[src/rtl/stack_pkg.sv]
// Shared types and constants for the stack arbiter and its stack datapath.
// Latency: none (declarations only).
// Backpressure: not applicable.
//
// Contents:
//   state_t      - sequencer states IDLE / ISSUE / RESP
//   DEF_DEPTH    - default stack capacity
//   DEF_WIDTH    - default stack data width
//   count_width  - width needed to hold an occupancy of 0..depth
//   CNT_W        - occupancy width for the default depth
package stack_pkg;

    typedef enum logic [1:0] {
        ST_IDLE  = 2'd0,
        ST_ISSUE = 2'd1,
        ST_RESP  = 2'd2
    } state_t;

    localparam int DEF_DEPTH = 8;
    localparam int DEF_WIDTH = 8;

    // The count has to reach DEPTH itself, hence depth+1 values.
    function automatic int count_width(input int depth);
        return $clog2(depth + 1);
    endfunction

    localparam int CNT_W = count_width(DEF_DEPTH);

endpackage

[src/rtl/rr_picker.sv]
// Combinational round-robin priority encoder.
// Latency: zero cycles (pure combinational).
// Backpressure: none; the caller decides when a pick is consumed.
//
// Ports:
//   req        - request vector, one bit per requester
//   last_grant - index of the previous winner; search starts just above it
//   grant      - one-hot winner (all zero when no request)
//   any_req    - at least one request is present
module rr_picker #(
    parameter int  N  = 4,
    localparam int IW = (N > 1) ? $clog2(N) : 1
) (
    input  logic [N-1:0]  req,
    input  logic [IW-1:0] last_grant,
    output logic [N-1:0]  grant,
    output logic          any_req
);

    logic          found;
    logic [IW-1:0] idx;

    // Walk the N positions starting at last_grant+1 and wrapping; the first
    // active request wins. last_grant itself is visited last.
    always_comb begin
        grant = '0;
        found = 1'b0;
        idx   = '0;
        for (int off = 1; off <= N; off++) begin
            idx = IW'((int'(last_grant) + off) % N);
            if (!found && req[idx]) begin
                grant[idx] = 1'b1;
                found      = 1'b1;
            end
        end
    end

    assign any_req = |req;

endmodule

[src/rtl/stack_arbiter.sv]
// Round-robin arbiter/sequencer sharing one stack between N_REQ requesters.
// Latency: req_ready at T, stack strobe at T+1, rsp_valid at T+2 (one txn per 3 cycles).
// Backpressure: requesters hold req_valid until req_ready; responses are unconditioned pulses.
//
// Ports:
//   clk, reset_n        - clock and asynchronous active-low reset
//   req_valid/pop/data  - per-requester request, op (1=pop) and push data slice
//   req_ready           - one-hot grant pulse
//   rsp_valid/data/err  - one-hot completion pulse, popped value, rejection flag
//   stk_push/pop/data_in, stk_data_out - strobes to / registered data from the stack
//   count, full, empty  - occupancy tracked here; the stack's own flags are unused
module stack_arbiter
    import stack_pkg::*;
#(
    parameter int  N_REQ = 4,
    parameter int  DEPTH = DEF_DEPTH,
    parameter int  WIDTH = DEF_WIDTH,
    localparam int IW    = $clog2(N_REQ),
    localparam int CW    = count_width(DEPTH)
) (
    input  logic                   clk,
    input  logic                   reset_n,
    input  logic [N_REQ-1:0]       req_valid,
    input  logic [N_REQ-1:0]       req_pop,
    input  logic [N_REQ*WIDTH-1:0] req_data,
    output logic [N_REQ-1:0]       req_ready,
    output logic [N_REQ-1:0]       rsp_valid,
    output logic [WIDTH-1:0]       rsp_data,
    output logic                   rsp_err,
    output logic                   stk_push,
    output logic                   stk_pop,
    output logic [WIDTH-1:0]       stk_data_in,
    input  logic [WIDTH-1:0]       stk_data_out,
    output logic [CW-1:0]          count,
    output logic                   full,
    output logic                   empty
);

    localparam logic [CW-1:0] DEPTH_C = CW'(DEPTH);

    state_t            state_q, state_d;
    logic [N_REQ-1:0]  pick;
    logic              pick_any;
    logic [IW-1:0]     pick_idx;
    // The latched winner doubles as the round-robin pointer: both are the
    // index of the most recent grant, so one register serves both roles.
    logic [IW-1:0]     win_idx_q;
    logic              op_pop_q;
    logic [WIDTH-1:0]  op_data_q;
    logic              err_q;
    logic [CW-1:0]     count_q;
    logic              can_push, can_pop, op_ok;

    rr_picker #(.N(N_REQ)) u_picker (
        .req        (req_valid),
        .last_grant (win_idx_q),
        .grant      (pick),
        .any_req    (pick_any)
    );

    always_comb begin
        pick_idx = '0;
        for (int i = 0; i < N_REQ; i++) begin
            if (pick[i]) pick_idx = IW'(i);
        end
    end

    assign can_push = (count_q != DEPTH_C);
    assign can_pop  = (count_q != '0);
    assign op_ok    = op_pop_q ? can_pop : can_push;

    // ---------------------------------------------------------------- FSM
    always_ff @(posedge clk or negedge reset_n) begin
        if (!reset_n) state_q <= ST_IDLE;
        else          state_q <= state_d;
    end

    always_comb begin
        state_d = state_q;
        case (state_q)
            ST_IDLE:  if (pick_any) state_d = ST_ISSUE;
            ST_ISSUE: state_d = ST_RESP;
            ST_RESP:  state_d = ST_IDLE;
            default:  state_d = ST_IDLE;
        endcase
    end

    // Outputs decode registered state only; the IDLE grant is the one place
    // req_valid reaches an output, through the picker.
    always_comb begin
        req_ready   = '0;
        stk_push    = 1'b0;
        stk_pop     = 1'b0;
        stk_data_in = '0;
        rsp_valid   = '0;
        rsp_err     = 1'b0;
        rsp_data    = '0;
        case (state_q)
            ST_IDLE: req_ready = pick;
            ST_ISSUE: begin
                // Rejected ops never strobe the stack.
                stk_push = !op_pop_q && can_push;
                stk_pop  = op_pop_q && can_pop;
                if (!op_pop_q && can_push) stk_data_in = op_data_q;
            end
            ST_RESP: begin
                rsp_valid[win_idx_q] = 1'b1;
                rsp_err              = err_q;
                // The stack registered data_out on the edge ending ISSUE.
                if (op_pop_q && !err_q) rsp_data = stk_data_out;
            end
            default: ;
        endcase
    end

    // ----------------------------------------------------------- datapath
    always_ff @(posedge clk or negedge reset_n) begin
        if (!reset_n) begin
            win_idx_q <= IW'(N_REQ - 1);  // requester 0 searched first
            op_pop_q  <= 1'b0;
            op_data_q <= '0;
            err_q     <= 1'b0;
            count_q   <= '0;
        end else begin
            if (state_q == ST_IDLE && pick_any) begin
                win_idx_q <= pick_idx;
                op_pop_q  <= req_pop[pick_idx];
                op_data_q <= req_data[pick_idx*WIDTH +: WIDTH];
            end
            if (state_q == ST_ISSUE) begin
                err_q <= !op_ok;
                if (op_ok) begin
                    count_q <= op_pop_q ? (count_q - CW'(1)) : (count_q + CW'(1));
                end
            end
        end
    end

    assign count = count_q;
    assign full  = (count_q == DEPTH_C);
    assign empty = (count_q == '0);

endmodule

[config.mk]
export PLATFORM = asap7
export DESIGN_NAME = stack_arbiter
export DESIGN_NICKNAME = d
export VERILOG_FILES = /design/src/rtl/stack_pkg.sv /design/src/rtl/rr_picker.sv /design/src/rtl/stack_arbiter.sv
export SDC_FILE = /design/constraint.sdc
export NUM_CORES = 1
export LEC_CHECK = 0
export CORE_UTILIZATION = 60
export CORNER = WC
export CTS_CLUSTER_DIAMETER = 8
export DETAILED_ROUTE_END_ITERATION = 8
export DONT_BUFFER_PORTS = 1
export GPL_ROUTABILITY_DRIVEN = 0
export GPL_TIMING_DRIVEN = 0
export PLACE_DENSITY = 0.86
export SYNTH_ARGS = -nofsm -noshare
export SYNTH_HDL_FRONTEND = slang
export SYNTH_SLANG_ARGS = --single-unit
export TNS_END_PERCENT = 5
[constraint.sdc]
# times in ps, capacitances in fF
create_clock -name clk -period 450 [get_ports clk]
set_input_delay 45 -clock clk [delete_from_list [all_inputs] [get_ports clk]]
set_output_delay 45 -clock clk [all_outputs]
set_load 1 [all_outputs]
==> results.py, run 1 <==
metrics = {
    "status": {
        "status": "finished clean",
    },
    "floorplanning": {
        "floorplan.initialDensity": 0.622,
        "core_area_um2": 35.9,
        "std_cell_rows": 22,
        "die-area_um2": 65.7,
        "die_height_um": 8.10,
        "die_x_um": 8.10,
        "pin_count": 83,
    },
    "critical_path": {
        "worst-path-buf-inv": 2,
        "r2r_start": "win_idx_q[0]$_DFFE_PN1P_",
        "timing.setup.critical_path_class": "flop to flop",
        "worst_endpoint_data_arrival_time_ps": 479,
        "worstSetupPathDepth": 8,
        "start_kind": "flop",
        "timing.critical_path.to": "op_pop_q$_DFFE_PN0P_",
        "crit_path_max_fanout": 6,
        "timing.critical_path.max_delay_family": "compound AO/OA/AOI/OAI gates",
        "ff2ff_setup_slack_ps": 7,
        "critical_path_cell_by_cell": "BUFx3 > NAND2x1 > OA211x2 > OAI21x1 > BUFx2 > OAI22x1 > AO32x1 > AOI21x1",
        "setup.worst_path.end_class": "flop",
        "required_ps": 486,
        "critical_path.max_stage_delay_ps": 103,
        "regToRegEndpoint": "op_pop_q$_DFFE_PN0P_",
        "critical_path.startpoint": "win_idx_q[0]$_DFFE_PN1P_",
        "cpMaxStageDelayCell": "DFFASRHQNx1",
        "ff2ff_path_depth": 8,
    },
    "timing": {
        "fin_crit_sh": 0.984,
        "count_of_final_max_slew_check_failures": 0,
        "tightest_slew_ps": 122,
        "fin_tns_setup_ps": 0,
        "period_needed_ps": 443,
        "grt_setup_unrepaired": "true",
        "layout_setup_ws_ps": 7.21,
        "clock-skew-final_ps": 5.29,
        "fmaxAchievable_mhz": 2260,
        "timing.final.hold_violations": 0,
        "timing.final.setup_violations": 0,
        "worst_slew_margin_rel": 0.620,
    },
    "grt": {
        "maximum_number_of_pins_on_one_net_before_global_route_repair": 19,
        "overflow": 0,
        "grt_first_pass_wirelength_um": 761,
        "first_global_vias": 1604,
        "gr-usage-all-layers": 0.0893,
    },
    "cts": {
        "cts.reportedPaths.clkPinSlew_ps": 46,
        "clock_tree_from_tritoncts": "built",
        "cts-buffers-inserted": 3,
        "cts_max_level": 1,
        "clock-root-buffer": "BUFx2",
        "worst_skew_pair.late_latency_ps": 66,
        "clkSinkCount": 18,
        "clockBufferDepth": 2,
    },
    "placed_design": {
        "placement.cell_area_um2": 24.4,
        "buffer_ports.inserted": 0,
        "hpwl_um": 403,
        "dpl_worst_slack_ps": -7.01,
    },
    "routing": {
        "drt-wirelength-per-cell_um": 1.85,
        "drt_pass1_iterations": 4,
        "routed_wl_um": 480,
        "route.vias.total": 1688,
        "drc": 0,
        "dr.first_iter.drc_count": 23,
        "antenna_left": 0,
        "avgViaCountPerCell": 6.52,
    },
    "power_and_ir_drop": {
        "power_w": 0.000301,
        "total_leakage_power_nw": 259,
        "p_per_area_nw_per_um2": 11700,
        "vdd_ir_drop_max_mv": 3.71,
    },
    "finish": {
        "final_net_count": 267,
        "fin_area_um2": 25.7,
        "antenna_cells_inserted": 0,
        "synthToLayoutAreaGrowth_pct": 14.9,
        "drive_above_1_share": 0.353,
    },
    "yosys": {
        "netlist_instances": 184,
        "syn-mean-instance-area_um2": 0.121,
        "syn-cell-area_um2": 22.4,
        "synth-seq-cells": 18,
        "synth.yosys.warnings": 1,
        "synth.lib_cells_used.distinct": 28,
        "seq_area_frac_synth": 0.305,
    },
    "worst_hold_path": {
        "hold_path_class": "input port to flop",
        "worstHoldPathCells": 3,
    },
    "run": {
        "cap_viol_max_count": 0,
    },
}
## logic make-up (layout without fill, tap and decap cells)
family | count (synthesis) | count (layout) | synth area share
compound gates | 49 | 49 | 0.247
buf+inv | 35 | 49 | 0.104
xor+xnor | 5 | 5 | 0.0359
flops | 18 | 18 | 0.305
fa+ha+maj | 1 | 1 | 0.00913
simple gates | 75 | 75 | 0.297
other cells | 1 | 18 | 0.00196
## cells in the final DEF, fill, tap and decap left out, drive strengths merged, types with 4 or more instances in the layout
master     instances
AO221              5
AOI21              5
NAND2             15
INV               24
AND3               6
OAI22              4
TIEHI             18
BUF               25
AO21              15
AND2              28
NOR2              17
OA211              5
AO32               4
XNOR2              5
OA21               7
DFFASRHQN         18
## timing repair
| action | CTS | global route |
|---|---|---|
| pin swaps | 3 | 1 |
| resized for setup | 3 | 3 |
| hold buffers | 2 | 0 |
| setup buffers | 5 | 3 |
| endpoints found under the hold margin | 18 | 0 |
| endpoints found under the setup margin | 14 | 14 |
## report_power, final
part	leakage, nW	switching, W	internal [W]	total [W]
clock	6.13	0.0000111	0.0000112	0.0000223
combinational	209	0.0000953	0.000100	0.000196
sequential	44.0	0.0000169	0.0000656	0.0000826
total	259	0.000123	0.000177	0.000301
## stage by stage
stage | hold WS [ps] | std cells | utilization
floorplan | 2.16 | 201 | -
global placement | 3.89 | 245 | 0.679
detailed placement | 4.73 | 245 | 0.679
CTS | 4.86 | 256 | 0.706
global route | 4.22 | 259 | 0.715
finish | 6.61 | 259 | 0.715
## cell type report
type                            count  area [um2]
Buffer                             11        1.36
Clock buffer                        4       0.394
Fill cell                         193        10.2
Inverter                           24        1.12
Multi-Input combinational cell    130        13.2
Sequential cell                    18        6.82
Tap cell                           44        1.28
Tie cell                           18       0.787
Timing Repair Buffer               10       0.744
## synthesized netlist by cell type
master | number | area, um2
AND2x2 | 28 | 2.45
AND3x1 | 6 | 0.525
AND4x1 | 1 | 0.102
AND5x1 | 1 | 0.117
AO21x1 | 15 | 1.31
AO221x1 | 5 | 0.729
AO22x1 | 1 | 0.131
AO32x1 | 4 | 0.467
AOI21x1 | 5 | 0.583
BUFx12f | 1 | 0.262
BUFx2 | 7 | 0.510
BUFx6f | 3 | 0.437
DFFASRHQNx1 | 18 | 6.82
FAx1 | 1 | 0.204
INVx1 | 23 | 1.01
INVx6 | 1 | 0.117
NAND2x1 | 15 | 1.31
NOR2x1 | 17 | 1.49
OA211x2 | 5 | 0.583
OA21x2 | 7 | 0.714
OA222x2 | 1 | 0.175
OAI21x1 | 2 | 0.233
OAI22x1 | 4 | 0.583
OR2x2 | 3 | 0.262
OR3x1 | 2 | 0.175
OR4x1 | 2 | 0.204
TIEHIx1 | 1 | 0.0437
XNOR2x2 | 5 | 0.802
## flip-flops by register name (all words and copies together) (netlist names)
name and flops:
count 4, win_idx_q 2, op_data_q 8, op_pop_q 1
state_q 2, err_q 1
## layer usage
metal / up-vias / wire length [um] / part of all wire / track usage
M2: 847 / 154 / 0.32 / 0.181
M5: 0 / 33 / 0.069 / 0.0452
M1: 654 / - / - / -
M3: 155 / 212 / 0.44 / 0.166
M4: 32 / 79 / 0.16 / 0.0506
M7: - / 0 / 0 / 0
M6: 0 / 0 / 0 / 0
## worst register-to-register path: cells and delay by family (launching register included)
family / cells / stage delay, ps
compound gates: 5 / 200
buf+inv: 2 / 89
simple gates: 1 / 21
flops: 1 / 103
## worst min-delay path by stage
stage | end | from | slack (ps)
after global placement | win_idx_q[1]$_DFFE_PN1P_ | reset_n | 4
after floorplan | win_idx_q[0]$_DFFE_PN1P_ | reset_n | 2
after global routing | op_data_q[5]$_DFFE_PN0P_ | req_data[13] | 4
after detailed placement | win_idx_q[0]$_DFFE_PN1P_ | reset_n | 5
after CTS | op_data_q[5]$_DFFE_PN0P_ | req_data[13] | 5
final | op_data_q[5]$_DFFE_PN0P_ | req_data[13] | 7
(Power assumes the default switching activity.)
==> run 2: changes to the inputs <==
==> constraint.sdc (replaced) <==
# times in ps, capacitances in fF
create_clock -name clk -period 470 [get_ports clk]
set_input_delay 47 -clock clk [delete_from_list [all_inputs] [get_ports clk]]
set_output_delay 47 -clock clk [all_outputs]
set_load 1 [all_outputs]
==> run 2 against run 1 <==
Sequential share of layout area increased by 0.37 points. Sequential power decreased by 4.5%. Non-clock buffer count decreased by 3. Clock skew about the same. Power decreased by 6.0%. Via count decreased by 1.4%. Worst setup slack got worse by 1.1 ps. Register-to-register slack about the same. Combinational power decreased by 7%. Final cell count decreased by 1.2%. Highest routed layer unchanged.
==> results.py, run 2 (synthesis gave the netlist of run 1 again) <==
metrics = {
    "floorplanning": {
        "floorplan.initialDensity": 0.622,
        "core_area_um2": 35.9,
        "std_cell_rows": 22,
        "die_x_um": 8.10,
        "pin_count": 83,
        "die-area_um2": 65.7,
        "die_height_um": 8.10,
    },
    "timing": {
        "tightest_slew_ps": 126,
        "clock-skew-final_ps": 5.32,
        "fin_crit_sh": 0.987,
        "period_needed_ps": 464,
        "timing.final.hold_violations": 0,
        "fmaxAchievable_mhz": 2160,
        "count_of_final_max_slew_check_failures": 0,
        "grt_setup_unrepaired": "true",
        "timing.final.setup_violations": 0,
        "worst_slew_margin_rel": 0.606,
    },
    "worst_hold_path": {
        "hold_path_class": "input port to flop",
    },
    "critical_path": {
        "required_ps": 506,
        "crit_path_max_fanout": 10,
        "timing.setup.critical_path_class": "flop to flop",
        "critical_path.max_stage_delay_ps": 112,
        "critical_path_cell_by_cell": "BUFx12f > OA211x2 > OAI21x1 > BUFx6f > NAND2x1 > AO32x1 > AOI21x1",
        "worst_endpoint_data_arrival_time_ps": 500,
        "setup.worst_path.end_class": "flop",
        "start_kind": "flop",
        "cpMaxStageDelayCell": "DFFASRHQNx1",
    },
    "routing": {
        "drt_pass1_iterations": 4,
        "drt-wirelength-per-cell_um": 1.87,
        "routed_wl_um": 479,
        "route.vias.total": 1665,
        "antenna_left": 0,
        "dr.first_iter.drc_count": 28,
        "drc": 0,
        "avgViaCountPerCell": 6.50,
    },
    "cts": {
        "clkSinkCount": 18,
        "cts-buffers-inserted": 3,
        "cts_max_level": 1,
        "clock-root-buffer": "BUFx2",
        "cts.reportedPaths.clkPinSlew_ps": 46,
        "clockBufferDepth": 2,
        "worst_skew_pair.late_latency_ps": 66,
        "clock_tree_from_tritoncts": "built",
    },
    "grt": {
        "overflow": 0,
        "first_global_vias": 1604,
        "grt_first_pass_wirelength_um": 760,
        "gr-usage-all-layers": 0.0892,
        "maximum_number_of_pins_on_one_net_before_global_route_repair": 19,
    },
    "run": {
        "cap_viol_max_count": 0,
    },
    "finish": {
        "regMostFlops": "op_data_q",
        "final_net_count": 264,
        "layout_common_cells": "28 x AND2x2, 23 x INVx1, 18 x DFFASRHQNx1, 18 x TIEHIx1, 17 x NOR2x1",
        "antenna_cells_inserted": 0,
        "ff_latch_area_um2": 6.82,
        "final_common_cell": "AND2x2",
        "synthToLayoutAreaGrowth_pct": 13.3,
        "drive_above_1_share": 0.344,
        "largest_reg_flops": 8,
        "stdcell_count": 256,
        "combined_area_of_the_multi_input_logic_cells_um2": 13.2,
        "fillers": 192,
    },
    "placed_design": {
        "buffer_ports.inserted": 0,
        "hpwl_um": 403,
        "dp_cells": 245,
    },
    "status": {
        "status": "finished clean",
    },
    "power_and_ir_drop": {
        "total_leakage_power_nw": 252,
        "vdd_ir_drop_max_mv": 3.46,
        "seq_power_share": 0.279,
        "net-switching-power_w": 0.000117,
        "pwr-share-comb": 0.646,
        "power_w": 0.000283,
        "p_per_area_nw_per_um2": 11200,
        "cellInternalPower_w": 0.000165,
        "swShare": 0.414,
        "clock_power_share": 0.075,
    },
}
==> run 2: final timing paths <==
check | to | slack (ps) | startpoint | cells after the start
setup / recovery | op_pop_q$_DFFE_PN0P_ | 6 | win_idx_q[1]$_DFFE_PN1P_ | 7
hold / removal | op_data_q[5]$_DFFE_PN0P_ | 9 | req_data[13] | 3
setup reg to reg | op_pop_q$_DFFE_PN0P_ | 6 | win_idx_q[1]$_DFFE_PN1P_ | 7
hold reg to reg | op_data_q[3]$_DFFE_PN0P_ | 87 | op_data_q[3]$_DFFE_PN0P_ | 1
max in group asynchronous | win_idx_q[0]$_DFFE_PN1P_ | 390 | reset_n | 2
min in group asynchronous | count[3]$_DFFE_PN0P_ | 9 | reset_n | 2
==> run 2: layout make-up <==
| class | instances | share of cell area |
|---|---|---|
| multi-input combinational | 130 | 0.520 |
| buffer | 11 | 0.0484 |
| timing repair buffer | 7 | 0.0207 |
| clock buffer | 4 | 0.0155 |
| tie | 18 | 0.0311 |
| tap | 44 | 0.0507 |
| inverter | 24 | 0.0443 |
| sequential | 18 | 0.269 |
==> run 2: per-stage QoR <==
step           utilization  worst slack [ps]  area (um2)  hold slack [ps]  setup TNS, ps
2_1_floorplan            -              44.3        23.1             4.16              0
3_3_place_gp         0.679              22.8        24.4             5.89              0
3_5_place_dp         0.679              13.0        24.4             6.73              0
4_1_cts              0.705              6.64        25.3             6.86              0
5_1_grt              0.705             -3.84        25.3             6.22          -3.84
6_report             0.705              6.08        25.3             8.96              0
==> run 2: power groups by stage <==
stage          registers (W)  clock network, W  logic (W)
2_1_floorplan      0.0000824                 0   0.000155
3_3_place_gp       0.0000846                 0   0.000166
3_5_place_dp       0.0000854                 0   0.000170
4_1_cts            0.0000789         0.0000217   0.000182
5_1_grt            0.0000802         0.0000224   0.000191
6_report           0.0000789         0.0000213   0.000182
==> run 2: repair_timing <==
| item | CTS | global route |
|---|---|---|
| setup buffers | 5 | 0 |
| endpoints found under the hold margin | 18 | 0 |
| resized for setup | 1 | 1 |
| hold buffers | 2 | 0 |
| setup endpoints to repair | 10 | 12 |
| pin swaps | 1 | 3 |
| gates cloned | 0 | 0 |
==> run 2: worst max-delay path, delay by kind of cell (launching register included) <==
kind / cells / cell delay [ps]
AO/OA/AOI/OAI: 4 / 204
buffers and inverters: 2 / 98
flip-flops: 1 / 112
AND/OR/NAND/NOR: 1 / 14
==> run 2: layer usage <==
metal	up-vias	track usage	routed length (um)
M1	648	-	-
M6	0	0	0
M3	148	0.166	211
M2	837	0.181	153
M7	-	0	0
M5	0	0.0452	33
M4	32	0.0506	79
==> run 3: changes to the inputs <==
--- a/config.mk
+++ b/config.mk
@@ -5,7 +5,7 @@
 export SDC_FILE = /design/constraint.sdc
 export NUM_CORES = 1
 export LEC_CHECK = 0
-export CORE_UTILIZATION = 60
+export CORE_UTILIZATION = 57
 export CORNER = WC
 export CTS_CLUSTER_DIAMETER = 8
 export DETAILED_ROUTE_END_ITERATION = 8
==> constraint.sdc (replaced) <==
# times in ps, capacitances in fF
create_clock -name clk -period 370 [get_ports clk]
set_input_delay 37 -clock clk [delete_from_list [all_inputs] [get_ports clk]]
set_output_delay 37 -clock clk [all_outputs]
set_load 1 [all_outputs]
==> run 3 against run 2 <==
Sequential power rose by 29%. Clock skew up 1.6 ps. Critical path type unchanged. Wire length increased by 5.6%. Non-clock buffer count rose by 7. Worst hold slack worse by 7.9 ps. Power rose by 35%. The run now ends with setup timing unresolved. Sequential share of layout area is 1.3 points lower. Worst setup slack lost 63 ps. Highest routed layer unchanged. Final cell count increased by 2.3%.
==> results.py, run 3 (synthesis gave the netlist of run 1 again) <==
metrics = {
    "timing": {
        "timing.final.hold_violations": 0,
        "fmaxAchievable_mhz": 2340,
        "timing.final.setup_violations": 31,
        "fin_crit_sh": 1.15,
        "period_needed_ps": 427,
        "grt_setup_unrepaired": "true",
        "worst_slew_margin_rel": 0.624,
        "layout_setup_ws_ps": -57.3,
        "fin_tns_setup_ps": -1094,
        "count_of_final_max_slew_check_failures": 0,
        "clock-skew-final_ps": 6.89,
        "tightest_slew_ps": 120,
    },
    "finish": {
        "fin_area_um2": 26.6,
        "final_common_cell": "AND2x2",
        "final_util": 0.721,
        "largest_reg_flops": 8,
        "synthToLayoutAreaGrowth_pct": 18.9,
        "combined_area_of_the_multi_input_logic_cells_um2": 13.6,
        "final_net_count": 271,
        "ff_latch_area_um2": 6.82,
        "drive_above_1_share": 0.390,
        "stdcell_count": 262,
        "regMostFlops": "op_data_q",
        "fillers": 197,
        "layout_common_cells": "26 x AND2x2, 21 x INVx1, 18 x DFFASRHQNx1, 18 x TIEHIx1",
        "antenna_cells_inserted": 0,
    },
    "routing": {
        "routed_wl_um": 506,
        "avgViaCountPerCell": 6.75,
        "dr.first_iter.drc_count": 80,
        "route.vias.total": 1768,
        "drt_pass1_iterations": 2,
        "drt-wirelength-per-cell_um": 1.93,
        "antenna_left": 0,
        "drc": 0,
    },
    "floorplanning": {
        "die_x_um": 8.26,
        "core_area_um2": 36.9,
        "std_cell_rows": 22,
        "pin_count": 83,
        "die_height_um": 8.26,
        "die-area_um2": 68.2,
        "floorplan.initialDensity": 0.606,
    },
    "grt": {
        "grt_first_pass_wirelength_um": 772,
        "maximum_number_of_pins_on_one_net_before_global_route_repair": 19,
        "overflow": 0,
        "first_global_vias": 1680,
        "gr-usage-all-layers": 0.0881,
    },
    "cts": {
        "cts_max_level": 1,
        "clkSinkCount": 18,
        "cts.reportedPaths.clkPinSlew_ps": 45,
        "clock-root-buffer": "BUFx2",
        "clock_tree_from_tritoncts": "built",
        "worst_skew_pair.late_latency_ps": 64,
        "clockBufferDepth": 2,
        "cts-buffers-inserted": 3,
    },
    "placed_design": {
        "placement.cell_area_um2": 24.3,
        "hpwl_um": 410,
        "buffer_ports.inserted": 0,
        "dp_cells": 245,
        "dpl_worst_slack_ps": -76.1,
    },
    "critical_path": {
        "timing.setup.critical_path_class": "flop to flop",
        "critical_path.startpoint": "win_idx_q[0]$_DFFE_PN1P_",
        "start_kind": "flop",
        "crit_path_max_fanout": 6,
        "ff2ff_path_depth": 8,
        "worst_endpoint_data_arrival_time_ps": 459,
        "ff2ff_setup_slack_ps": -57,
        "timing.critical_path.to": "op_pop_q$_DFFE_PN0P_",
        "r2r_start": "win_idx_q[0]$_DFFE_PN1P_",
        "regToRegEndpoint": "op_pop_q$_DFFE_PN0P_",
        "required_ps": 402,
        "setup.worst_path.end_class": "flop",
    },
    "status": {
        "status": "finished with violations",
        "failing_checks": "setup timing",
    },
    "run": {
        "cap_viol_max_count": 0,
    },
    "power_and_ir_drop": {
        "p_per_area_nw_per_um2": 14400,
        "total_leakage_power_nw": 279,
        "vdd_ir_drop_max_mv": 4.63,
    },
    "worst_hold_path": {
        "hold_path_class": "input port to async pin",
    },
}
[run 3: worst min-delay path by stage]
stage                     startpoint                       end  cells past startpoint  slack [ps]
after detailed placement     reset_n  win_idx_q[1]$_DFFE_PN1P_                      0          -3
after global placement       reset_n  win_idx_q[1]$_DFFE_PN1P_                      0          -4
final                        reset_n    state_q[1]$_DFFE_PN0P_                      2           1
after global routing         reset_n      count[3]$_DFFE_PN0P_                      2           1
after floorplan              reset_n  win_idx_q[0]$_DFFE_PN1P_                      0          -6
after CTS                    reset_n      count[3]$_DFFE_PN0P_                      2           3
[run 3: cell type report]
| type | instances | share of cell area |
|---|---|---|
| plain buffers | 10 | 0.0499 |
| clock buffers | 3 | 0.00823 |
| inverters | 24 | 0.0433 |
| multi-input cells | 130 | 0.511 |
| flip-flops and latches | 18 | 0.257 |
| well taps | 44 | 0.0483 |
| tie cells | 18 | 0.0296 |
| repair buffers | 15 | 0.0532 |
[run 3: per-layer routing]
| layer | vias to the layer above | track usage | wire length (um) |
|---|---|---|---|
| M1 | 661 | - | - |
| M3 | 160 | 0.174 | 240 |
| M6 | 0 | 0 | 0 |
| M7 | - | 0 | 0 |
| M2 | 914 | 0.173 | 156 |
| M5 | 0 | 0.0387 | 35 |
| M4 | 33 | 0.0467 | 74 |
[run 3: power by group]
part,switching (W),total [W],internal (W)
sequential,0.0000218,0.000102,0.0000798
clock,0.0000123,0.0000188,0.00000656
combinational,0.000124,0.000261,0.000137
[run 3: metrics by stage]
stage	power, W	hold slack [ps]
5_1_grt	0.000394	1.32
3_3_place_gp	0.000318	-4.03
4_1_cts	0.000372	3.27
3_5_place_dp	0.000325	-3.25
6_report	0.000382	1.07
2_1_floorplan	0.000301	-5.84
[run 3: timing repair]
item                                    in CTS  in global routing
hold buffers                                 2                  0
endpoints found under the setup margin      35                 35
pin swaps                                   13                  4
hold endpoints to repair                    18                  0
gates resized for setup                     17                  6
setup buffers                               11                  2
[run 3: worst max-delay path: stages (launching register included)]
cell         delay [ps]
DFFASRHQNx1         111
BUFx3                41
NAND2x2              14
OA211x2              57
OAI21x1              40
BUFx6f               42
OAI22x1              16
AO32x1               52
AOI21x1              20
